`src/rtl/lse_lut_loader.sv`:
```
// LSE correction-LUT loader: burst writes into a shadow table, then an atomic
// shadow -> active commit taken only while every LUT consumer reports idle.
// Optional feature: define LSE_LUT_READBACK_EN to add a registered read port
// on the active table.
module lse_lut_loader #(
  parameter int LUT_SIZE      = 16,
  parameter int LUT_PRECISION = 12,
  localparam int IDX_W        = $clog2(LUT_SIZE)
) (
  input  logic                     i_clk,
  input  logic                     i_rst,
  input  logic                     i_cfg_start,
  input  logic [IDX_W-1:0]         i_cfg_base,
  input  logic [IDX_W:0]           i_cfg_len,
  input  logic                     i_abort,
  input  logic                     i_data_valid,
  input  logic [LUT_PRECISION-1:0] i_data,
  output logic                     o_data_ready,
  input  logic                     i_pipe_idle,
  output logic                     o_busy,
  output logic                     o_done,
  output logic                     o_err,
`ifdef LSE_LUT_READBACK_EN
  input  logic                     i_rd_en,
  input  logic [IDX_W-1:0]         i_rd_idx,
  output logic [LUT_PRECISION-1:0] o_rd_data,
  output logic                     o_rd_valid,
`endif
  output logic [LUT_PRECISION-1:0] o_lut_table [LUT_SIZE]
);

  typedef enum logic [1:0] {StIdle, StLoad, StWaitCommit} state_e;

  localparam logic [IDX_W:0]   LenMax = (IDX_W+1)'(LUT_SIZE);
  localparam logic [IDX_W:0]   RemOne = (IDX_W+1)'(1);
  localparam logic [IDX_W-1:0] PtrOne = IDX_W'(1);

  state_e                     state_q, state_d;
  logic [IDX_W-1:0]           ptr_q, ptr_d;
  logic [IDX_W:0]             rem_q, rem_d;
  logic [LUT_PRECISION-1:0]   shadow_q [LUT_SIZE];
  logic [LUT_PRECISION-1:0]   shadow_d [LUT_SIZE];
  logic [LUT_PRECISION-1:0]   lut_q    [LUT_SIZE];
  logic [LUT_PRECISION-1:0]   lut_d    [LUT_SIZE];
  logic                       busy_q, busy_d;
  logic                       done_q, done_d;
  logic                       err_q, err_d;

  logic len_ok;
  logic accept;
  logic abort;
  logic commit;

  assign len_ok = (i_cfg_len != '0) && (i_cfg_len <= LenMax);
  assign accept = i_data_valid && (state_q == StLoad);
  assign abort  = i_abort && (state_q != StIdle);
  // Abort beats a simultaneous commit so the active table stays untouched.
  assign commit = (state_q == StWaitCommit) && i_pipe_idle && !i_abort;

  // State and datapath registers; reset also clears the active table.
  always_ff @(posedge i_clk or posedge i_rst) begin
    if (i_rst) begin
      state_q <= StIdle;
      ptr_q   <= '0;
      rem_q   <= '0;
      busy_q  <= 1'b0;
      done_q  <= 1'b0;
      err_q   <= 1'b0;
      for (int i = 0; i < LUT_SIZE; i++) begin
        shadow_q[i] <= '0;
        lut_q[i]    <= '0;
      end
    end else begin
      state_q  <= state_d;
      ptr_q    <= ptr_d;
      rem_q    <= rem_d;
      busy_q   <= busy_d;
      done_q   <= done_d;
      err_q    <= err_d;
      shadow_q <= shadow_d;
      lut_q    <= lut_d;
    end
  end

  // Next-state logic: IDLE -> LOAD -> WAIT_COMMIT -> IDLE, abort to IDLE.
  always_comb begin
    state_d = state_q;
    unique case (state_q)
      StIdle: begin
        if (i_cfg_start && len_ok) state_d = StLoad;
      end
      StLoad: begin
        if (i_abort)                          state_d = StIdle;
        else if (accept && (rem_q == RemOne)) state_d = StWaitCommit;
      end
      StWaitCommit: begin
        if (i_abort || i_pipe_idle) state_d = StIdle;
      end
      default: state_d = StIdle;
    endcase
  end

  // Output and datapath next values: pointer/count, shadow writes, commit.
  always_comb begin
    ptr_d    = ptr_q;
    rem_d    = rem_q;
    shadow_d = shadow_q;
    lut_d    = lut_q;
    if ((state_q == StIdle) && i_cfg_start && len_ok) begin
      ptr_d = i_cfg_base;
      rem_d = i_cfg_len;
    end
    if (abort) begin
      // Discard partial writes: shadow re-mirrors the active table.
      shadow_d = lut_q;
    end else if (accept) begin
      shadow_d[ptr_q] = i_data;
      ptr_d           = ptr_q + PtrOne;
      rem_d           = rem_q - RemOne;
    end
    if (commit) lut_d = shadow_q;
    busy_d = (state_d != StIdle);
    done_d = commit;
    err_d  = i_cfg_start && ((state_q != StIdle) || !len_ok);
  end

  assign o_data_ready = (state_q == StLoad);
  assign o_busy       = busy_q;
  assign o_done       = done_q;
  assign o_err        = err_q;
  assign o_lut_table  = lut_q;

`ifdef LSE_LUT_READBACK_EN
  logic [LUT_PRECISION-1:0] rd_data_q;
  logic                     rd_valid_q;

  // Registered readback of the active table; sees pre-commit contents.
  always_ff @(posedge i_clk or posedge i_rst) begin
    if (i_rst) begin
      rd_data_q  <= '0;
      rd_valid_q <= 1'b0;
    end else begin
      rd_valid_q <= i_rd_en;
      if (i_rd_en) rd_data_q <= lut_q[i_rd_idx];
    end
  end

  assign o_rd_data  = rd_data_q;
  assign o_rd_valid = rd_valid_q;
`endif

endmodule
```
`config.mk`:
```
export PLATFORM = ihp-sg13g2
export DESIGN_NAME = lse_lut_loader
export DESIGN_NICKNAME = d
export VERILOG_FILES = /design/src/rtl/lse_lut_loader.sv
export SDC_FILE = /design/constraint.sdc
export NUM_CORES = 1
export LEC_CHECK = 0
export ABC_AREA = 1
export BUFFER_PORTS_ARGS = -buffer_cell sg13g2_buf_1
export CAP_MARGIN = 20
export CORE_ASPECT_RATIO = 1.5
export CORE_MARGIN = 20
export CORE_UTILIZATION = 42
export CTS_CLUSTER_DIAMETER = 60
export CTS_CLUSTER_SIZE = 6
export DETAILED_ROUTE_END_ITERATION = 10
export GPL_ROUTABILITY_DRIVEN = 1
export PLACE_DENSITY_LB_ADDON = 0.12
export SLEW_MARGIN = 25
export SYNTH_ARGS = -nofsm -noshare
export SYNTH_HDL_FRONTEND = slang
export SYNTH_SLANG_ARGS = --single-unit
```
`constraint.sdc`:
```
create_clock -name i_clk -period 8.6 [get_ports i_clk]
set_clock_uncertainty 0.2 [all_clocks]
set_input_delay 1.29 -clock i_clk [delete_from_list [all_inputs] [get_ports i_clk]]
set_output_delay 1.29 -clock i_clk [all_outputs]
set_load 0.005 [all_outputs]
```
=== After elaboration in Yosys (flattened, before gate mapping) ===
Cells that the tools add are included.

* Add/subtract/negate cells: 2
* $lt $le $gt $ge: 3
* Equality and inequality tests: 3
* Mux-type cells: 16
* Bitwise logic cells: 1
* Reduce and logical (&&, ||, !) cells: 20

{| class="wikitable"
|+ Operator list
! operator !! count
|-
| $mux W192 || 2
|-
| $bwmux W192 || 1
|-
| $demux W12 S4 || 1
|-
| $mux W5 || 3
|-
| $mux W12 || 1
|-
| $mux W4 || 3
|-
| $logic_and A1 B1 Y1 || 11
|-
| $mux W2 || 4
|-
| $pmux W2 S3 || 1
|-
| $reduce_bool A2 Y1 || 3
|-
| $eq A5 B1 Y1 const B || 1
|-
| $ge A5 B5 Y1 const B || 1
|-
| $le A5 B5 Y1 const B || 1
|-
| $lt A5 B1 Y1 const B || 1
|-
| $not A4 Y5 || 1
|-
| $reduce_bool A5 Y1 || 1
|-
| $sub A5 B1 Y5 const B || 1
|-
| $add A4 B1 Y4 const B || 1
|-
| $eq A2 B1 Y1 const B || 1
|-
| $eq A2 B2 Y1 const B || 1
|-
| $logic_not A1 Y1 || 2
|-
| $logic_not A2 Y1 || 1
|-
| $logic_or A1 B1 Y1 || 2
|}

* Bits in registers: 398
* Bits of input ports: 27
* Logic and storage cells: 83

=== Logic depth before layout (Yosys ltp) ===
Gate-level depths: netlist (run 1).

* Word-level depth: 8
* Mapped depth: 11
* Gate-level depth less buffers: 9

=== Worst setup path after synthesis (run 1) ===
No wires, ideal clock.

* Path type: input to register
* Start point: input port i_abort
* End point: register shadow_q[9] in the netlist's numbering
* Setup time: 0.128 ns
* Data arrival time: 1.968 ns
* Data required time: 8.272 ns
* Slack: 6.304 ns
* Cell stages on the path: 7
* Path through: inv_1 > nor2_1 > buf_2 > buf_4 > buf_1 > a22oi_1 > o21ai_1

* Cells in the longest elaborated chain, start to end: 2
* Elaborated cells between the ends (all ways): 3

{| class="wikitable"
|+ Ends and longest elaborated chain
! element !! RTL line !! RTL
|-
| start: declaration || 15 || <nowiki>input logic i_abort,</nowiki>
|-
| $logic_and A1 B1 Y1 (*) || 56 || <nowiki>assign abort = i_abort && (state_q != StIdle);</nowiki>
|-
| $mux W192 / $reduce_bool A2 Y1 (equally long branches) || - ||
|-
| end signal: assignment || 80 || <nowiki>shadow_q <= shadow_d;</nowiki>
|-
| end: declaration || 41 || <nowiki>logic [LUT_PRECISION-1:0] shadow_q [LUT_SIZE];</nowiki>
|}

Mark *: on every way between the ends. The rest lies on a longest branch, timed or not.
A chain may end at the register's enable or synchronous reset.

==> parameters.txt, run 1 <==
Parameter                              Value

Critical path
  Startpoint class of the critical path    input pin
  Launch point of the worst reg-to-reg path    state_q[0]
  Required time of the critical path    8.54 ns
  Critical path endpoint category    async pin
  CP top delay family    buffers and inverters
  WP buf/inv    10
  Length in cells of the worst reg-to-reg path    8
  Number of logic stages on the critical path including buffering    10
  Arrival time worst endpoint    3.15 ns
  Library cell contributing the largest single delay on the critical path    sg13g2_buf_1
  Maximum fanout along the worst path    8
  Crit path kind    in2async
  Most frequent cell on the critical path    sg13g2_buf_1
  Timing startpoint of the critical path    i_rst
  Cell Chain, Critical Path    buf_1, inv_1, buf_2, buf_1, buf_1, buf_1, buf_1, buf_1, buf_1, buf_1
  Max incr delay on CP    0.24 ns

Die
  Die Y-Extent    368 µm
  Die span in x    259 µm
  Count of pins on the block boundary    223
  Cell row count    86
  Effective utilization at floorplan    0.425
  Std-Cell Core Area    0.0710 mm²
  N_taps    0
  Die ar.    0.0954 mm²

Synth
  Synthesized area per cell    18.5 µm²
  Synth unique cells    25
  Sequential cell area fraction in the yosys report    0.646
  Fraction of synthesized cell area taken by the top area cell type    0.646
  Leading cell types by count after synthesis    sg13g2_dfrbpq_1, sg13g2_o21ai_1, sg13g2_nand2_1
  Post-synthesis sequential element count    398
  Leading post-synthesis cells by cell area    sg13g2_dfrbpq_1, sg13g2_o21ai_1, sg13g2_nand2_1
  Most used standard cell by instance count after synthesis    sg13g2_dfrbpq_1
  Syn nets    1662
  Cell area after synthesis    0.0302 mm²
  Post-synthesis cell count    1635
  Ys flop type    sg13g2_dfrbpq_1
  Ys Warns    1
  Library cell with the largest summed area after synthesis    sg13g2_dfrbpq_1

Route
  Total detailed-routing wirelength    71100 µm
  Average via count per standard cell    6.42
  Average wire per cell in the routed design    34.8 µm
  Vias post-DR    13100
  DRC violations left    0
  Number of DRC markers after the initial detailed-route iteration    585
  1st-pass router iterations    4
  Post-route antenna net violation count    0

Clock tree
  Post-CTS Repair Setup Buffers    0
  Number of clock sinks    398
  PostCTS Resize Cnt    0
  Clock edge transition at the registers on the reported setup and hold paths    0.02 ns
  Longest Clk Path Bufs    3
  Clock latency on the worst-skew pair    0.32 ns
  TritonCTS clock tree    done
  CTS root buf    sg13g2_buf_16
  CTS HTree Levels    4
  Number of buffers created by CTS    84
  Number of hold-repair buffers added at the cts stage    0

Pwr
  Logic pwr share    0.071
  Net switching component of the power    997 µW
  Static Leak    2400 nW
  Proportion of power drawn by the clock network    0.407
  Share of total power consumed by net switching    0.177
  Total power per unit cell area    154 mW/mm²
  Share of total power in sequential cells    0.522
  Overall power of the completed layout    5.64 mW
  Cell-internal power    4.64 mW
  Max rail drop VDD    2.03 mV

Cells and area
  P&R area growth vs syn    21.5%
  Number of diodes added for antenna fixing    0
  Final net count    2059
  Fin cells    2045
  Layout cell share with drive strength beyond 1    0.0645

Global route
  Vias in the first global route    13700
  Initial antenna violation count    0
  Global routing Metal3 resource utilization    0.161
  Fraction of Metal2 tracks used by global routing    0.234
  Pin count of the biggest net entering global routing    17
  Global routing usage summed across all routing layers    0.0974
  GR Layer Usage Metal4    0
  Busiest metal layer after global routing    Metal2
  Total global routing overflow    0
  First-pass GRT wire length    105000 µm

Placement
  Cells after DPL    1946
  Placed wire-length estimate after detailed placement    53200 µm
  Final GP Congestion    0.530
  Number of buffers inserted by port buffering    222

STA
  Final hold vios    0
  Accumulated negative setup slack    0 ns
  Max Freq    312 MHz
  Share of the clock period used by the worst path after layout    0.373
  Setup repair after global routing missed its margin    false
  Number of max-slew violations in the final report    0
  Max-fanout violation count    1
  Minimum period implied by the final worst setup slack    3.21 ns
  Worst slew pin tran    0.558 ns
  Setup-failing EPs final    0
  Worst slew margin relative to its limit    0.777
  Worst hold margin    0.0951 ns

Worst hold path
  Hold path depth    2
  Worst min-delay path category    reg2reg
  Worst Min Path Start    shadow_q[142]

Outcome
  Violations in the final reports    max-fanout violations
  Outcome    finished, violations left

Run
  Total of max-cap violations    0
==> logic make-up after synthesis <==
family | share of synthesized area
AO/OA/AOI/OAI | 0.153
XOR/XNOR | 0.000481
buffers and inverters | 0.0698
flip-flops | 0.646
multiplexers | 0.0246
AND/OR/NAND/NOR | 0.107
==> final cells by class <==
cell class | instances | area (µm²)
repair buffers | 429 | 3120
inverters | 189 | 1050
multi-input cells | 930 | 8590
clock buffers | 98 | 4420
fillers | 3880 | 34300
flip-flops and latches | 398 | 19500
clock inverters | 1 | 5.44
==> power by group through the flow <==
stage / Clock (mW) / Combinational (mW) / Sequential (mW)
4_1_cts: 2.31 / 0.402 / 2.95
6_report: 2.30 / 0.399 / 2.95
5_1_grt: 2.38 / 0.452 / 2.96
2_1_floorplan: 0 / 0.262 / 3.00
3_5_place_dp: 0 / 0.397 / 2.96
3_3_place_gp: 0 / 0.389 / 2.96
==> layer usage <==
layer | part of all wire | wire length, µm | vias up
Metal1 | - | - | 6632
Metal2 | 0.52 | 36800 | 6304
Metal3 | 0.47 | 33100 | 183
Metal4 | 0.016 | 1110 | 0
Metal5 | 0 | 0 | -
==> tightest hold or removal path: stages, from the launching register on <==
cell,delay [ns]
sg13g2_dfrbpq_1,0.16
sg13g2_inv_1,0.04
sg13g2_o21ai_1,0.06
==> registers in the layout (all words and copies together) (netlist names) <==
name         cells
o_lut_table    192
shadow_q       192
rem_q            5
ptr_q            4
state_q          2
o_busy           1
o_done           1
o_err            1
==> worst paths after layout <==
kind                               endpoint  slack [ns]
setup / recovery              shadow_q[136]        5.39
hold / removal             o_lut_table[142]         0.1
setup reg to reg                shadow_q[3]        6.22
hold reg to reg            o_lut_table[142]         0.1
max in group i_clk          o_lut_table[30]        5.40
min in group asynchronous      shadow_q[32]        1.17
==> per-stage QoR <==
step	setup slack, ns	utilization	instance area (µm²)
finish	5.39	0.517	36700
CTS	5.41	0.517	36700
global route	5.24	0.517	36700
detailed placement	5.04	0.454	32300
floorplan	0.207	-	30200
global placement	5.10	0.454	32300
==> cell usage in the layout, fill, tap and decap left out, types with 6 or more instances in the layout <==
cell type | synthesis | routed
sg13g2_a21oi_1 | 7 | 7
sg13g2_a22oi_1 | 155 | 155
sg13g2_buf_1 | 42 | 428
sg13g2_buf_16 | 0 | 97
sg13g2_dfrbpq_1 | 398 | 398
sg13g2_inv_1 | 181 | 182
sg13g2_inv_2 | 6 | 6
sg13g2_mux2_1 | 41 | 41
sg13g2_nand2_1 | 287 | 287
sg13g2_nand2_2 | 13 | 13
sg13g2_nand3_1 | 52 | 52
sg13g2_nor2_1 | 22 | 22
sg13g2_nor2_2 | 10 | 10
sg13g2_nor2b_1 | 13 | 13
sg13g2_o21ai_1 | 316 | 316
(Power assumes the default switching activity.)
==> run 2, diff against run 1 <==
==> constraint.sdc (replaced) <==
create_clock -name i_clk -period 3.2 [get_ports i_clk]
set_clock_uncertainty 0.2 [all_clocks]
set_input_delay 0.48 -clock i_clk [delete_from_list [all_inputs] [get_ports i_clk]]
set_output_delay 0.48 -clock i_clk [all_outputs]
set_load 0.005 [all_outputs]
==> parameters.txt, run 2 (same netlist as run 1, synthesis figures left out) <==
Parameter                              Value

Route
  DRC violations left    0
  Vias post-DR    13100
  Average wire per cell in the routed design    34.5 µm
  Average via count per standard cell    6.37
  Total detailed-routing wirelength    70700 µm
  1st-pass router iterations    4
  Post-route antenna net violation count    0
  Number of DRC markers after the initial detailed-route iteration    735

Cells and area
  Finished Cell Area    0.0368 mm²
  P&R area growth vs syn    21.7%
  Most common cell after layout, fill and taps aside    sg13g2_buf_1
  Number of diodes added for antenna fixing    0
  Highest-count cells in the layout ignoring fill and taps    sg13g2_buf_1, sg13g2_dfrbpq_1, sg13g2_o21ai_1
  Final net count    2064
  Layout cell share with drive strength beyond 1    0.0727

Critical path
  Cell Chain, Critical Path    buf_1, inv_1, nor2_1, buf_2, buf_2, buf_1, buf_1, buf_1, buf_1, nand2_1, nand3_1
  Startpoint class of the critical path    input pin
  Launch point of the worst reg-to-reg path    state_q[1]
  Crit path kind    in2reg
  Length in cells of the worst reg-to-reg path    10
  Most frequent cell on the critical path    sg13g2_buf_1
  Critical path endpoint category    flip-flop
  Max incr delay on CP    0.24 ns
  Internal reg-to-reg setup slack    1.11 ns
  Required time of the critical path    3.21 ns
  Library cell contributing the largest single delay on the critical path    sg13g2_nor2_1
  Arrival time worst endpoint    2.12 ns
  R2R Path End    shadow_q[145]
  Maximum fanout along the worst path    8

Die
  Die Y-Extent    368 µm
  Count of pins on the block boundary    223
  Die span in x    259 µm
  Effective utilization at floorplan    0.425
  Cell row count    86
  Std-Cell Core Area    0.0710 mm²
  Die ar.    0.0954 mm²
  N_taps    0

Pwr
  Overall power of the completed layout    15.1 mW
  Share of total power in sequential cells    0.523
  Max rail drop VDD    14.8 mV
  Logic pwr share    0.071
  Static Leak    2410 nW
  Share of total power consumed by net switching    0.177
  Net switching component of the power    2.68 mW
  Cell-internal power    12.5 mW
  Proportion of power drawn by the clock network    0.406
  Total power per unit cell area    412 mW/mm²

STA
  Share of the clock period used by the worst path after layout    0.660
  Number of max-slew violations in the final report    0
  Setup repair after global routing missed its margin    false
  Accumulated negative setup slack    0 ns
  Minimum setup slack in the final design    1.09 ns
  Setup-failing EPs final    0
  Worst hold margin    0.0836 ns
  Minimum period implied by the final worst setup slack    2.11 ns
  Max Freq    473 MHz
  Worst slew margin relative to its limit    0.681
  Worst slew pin tran    0.799 ns
  Max-fanout violation count    1
  Final hold vios    0

Clock tree
  PostCTS Resize Cnt    0
  Clock latency on the worst-skew pair    0.32 ns
  CTS HTree Levels    4
  Number of clock sinks    398
  TritonCTS clock tree    done
  Number of hold-repair buffers added at the cts stage    0
  CTS root buf    sg13g2_buf_16
  Post-CTS Repair Setup Buffers    0
  Clock edge transition at the registers on the reported setup and hold paths    0.02 ns
  Longest Clk Path Bufs    3
  Number of buffers created by CTS    84

Global route
  Initial antenna violation count    0
  Pin count of the biggest net entering global routing    17
  Vias in the first global route    13800
  First-pass GRT wire length    105000 µm
  Global routing usage summed across all routing layers    0.0970
  Total global routing overflow    0

Placement
  Final GP Congestion    0.535
  Pre-CTS setup slack    0.754 ns
  Placed Instance Area    0.0323 mm²
  Number of buffers inserted by port buffering    222
  Placed wire-length estimate after detailed placement    53900 µm

Worst hold path
  Hold path depth    2
  Hold EP    o_lut_table[83]
  Worst min-delay path category    reg2reg
  Worst Min Path Start    shadow_q[83]

Outcome
  Violations in the final reports    max-fanout violations
  Outcome    finished, violations left

Run
  Total of max-cap violations    0
[run 2: cell types whose count changed in the layout (fill, tap and decap cells not counted), sizes merged]
cell and change:
inv +1, buf +4
[run 2: worst max path at each step]
stage | start | endpoint | slack [ns]
2_1_floorplan | i_rst | o_busy | 0.59
3_3_place_gp | i_abort | shadow_q[153] | 0.81
3_5_place_dp | i_abort | shadow_q[145] | 0.75
4_1_cts | state_q[0] | shadow_q[165] | 1.04
5_1_grt | state_q[1] | shadow_q[68] | 0.89
6_report | i_abort | shadow_q[145] | 1.09
[run 2: layer usage]
metal   global-route usage  vias up  wire length [µm]
Metal5                   0        -                28
Metal4             0.00178        2              1490
Metal3               0.163      207             33100
Metal2               0.228     6224             36100
Metal1                   -     6633                 -
[run 2: area by class of cell]
type                            instances  area (µm²)
Clock inverter                          2        14.5
Clock buffer                           97        4400
Timing Repair Buffer                  434        3190
Sequential cell                       398       19500
Multi-Input combinational cell        930        8590
Fill cell                            3870       34200
Inverter                              189        1060
[run 2: power by group through the flow]
stage          Combinational (mW)  Sequential, mW  Clock, mW
6_report                     1.07            7.92       6.15
3_5_place_dp                 1.07            7.97          0
3_3_place_gp                 1.05            7.97          0
2_1_floorplan               0.704            7.94          0
4_1_cts                      1.08            7.93       6.18
5_1_grt                      1.22            7.97       6.37
[run 2: through the flow]
| stage | utilization | cells |
|---|---|---|
| 2_1_floorplan | - | 1635 |
| 4_1_cts | 0.518 | 2050 |
| 6_report | 0.518 | 2050 |
| 3_3_place_gp | 0.456 | 1951 |
| 3_5_place_dp | 0.456 | 1951 |
| 5_1_grt | 0.518 | 2050 |
[run 2: worst max-delay path, delay by kind of cell]
family                 cells  cell delay [ns]
buffers and inverters      8             1.25
AND/OR/NAND/NOR            3             0.37
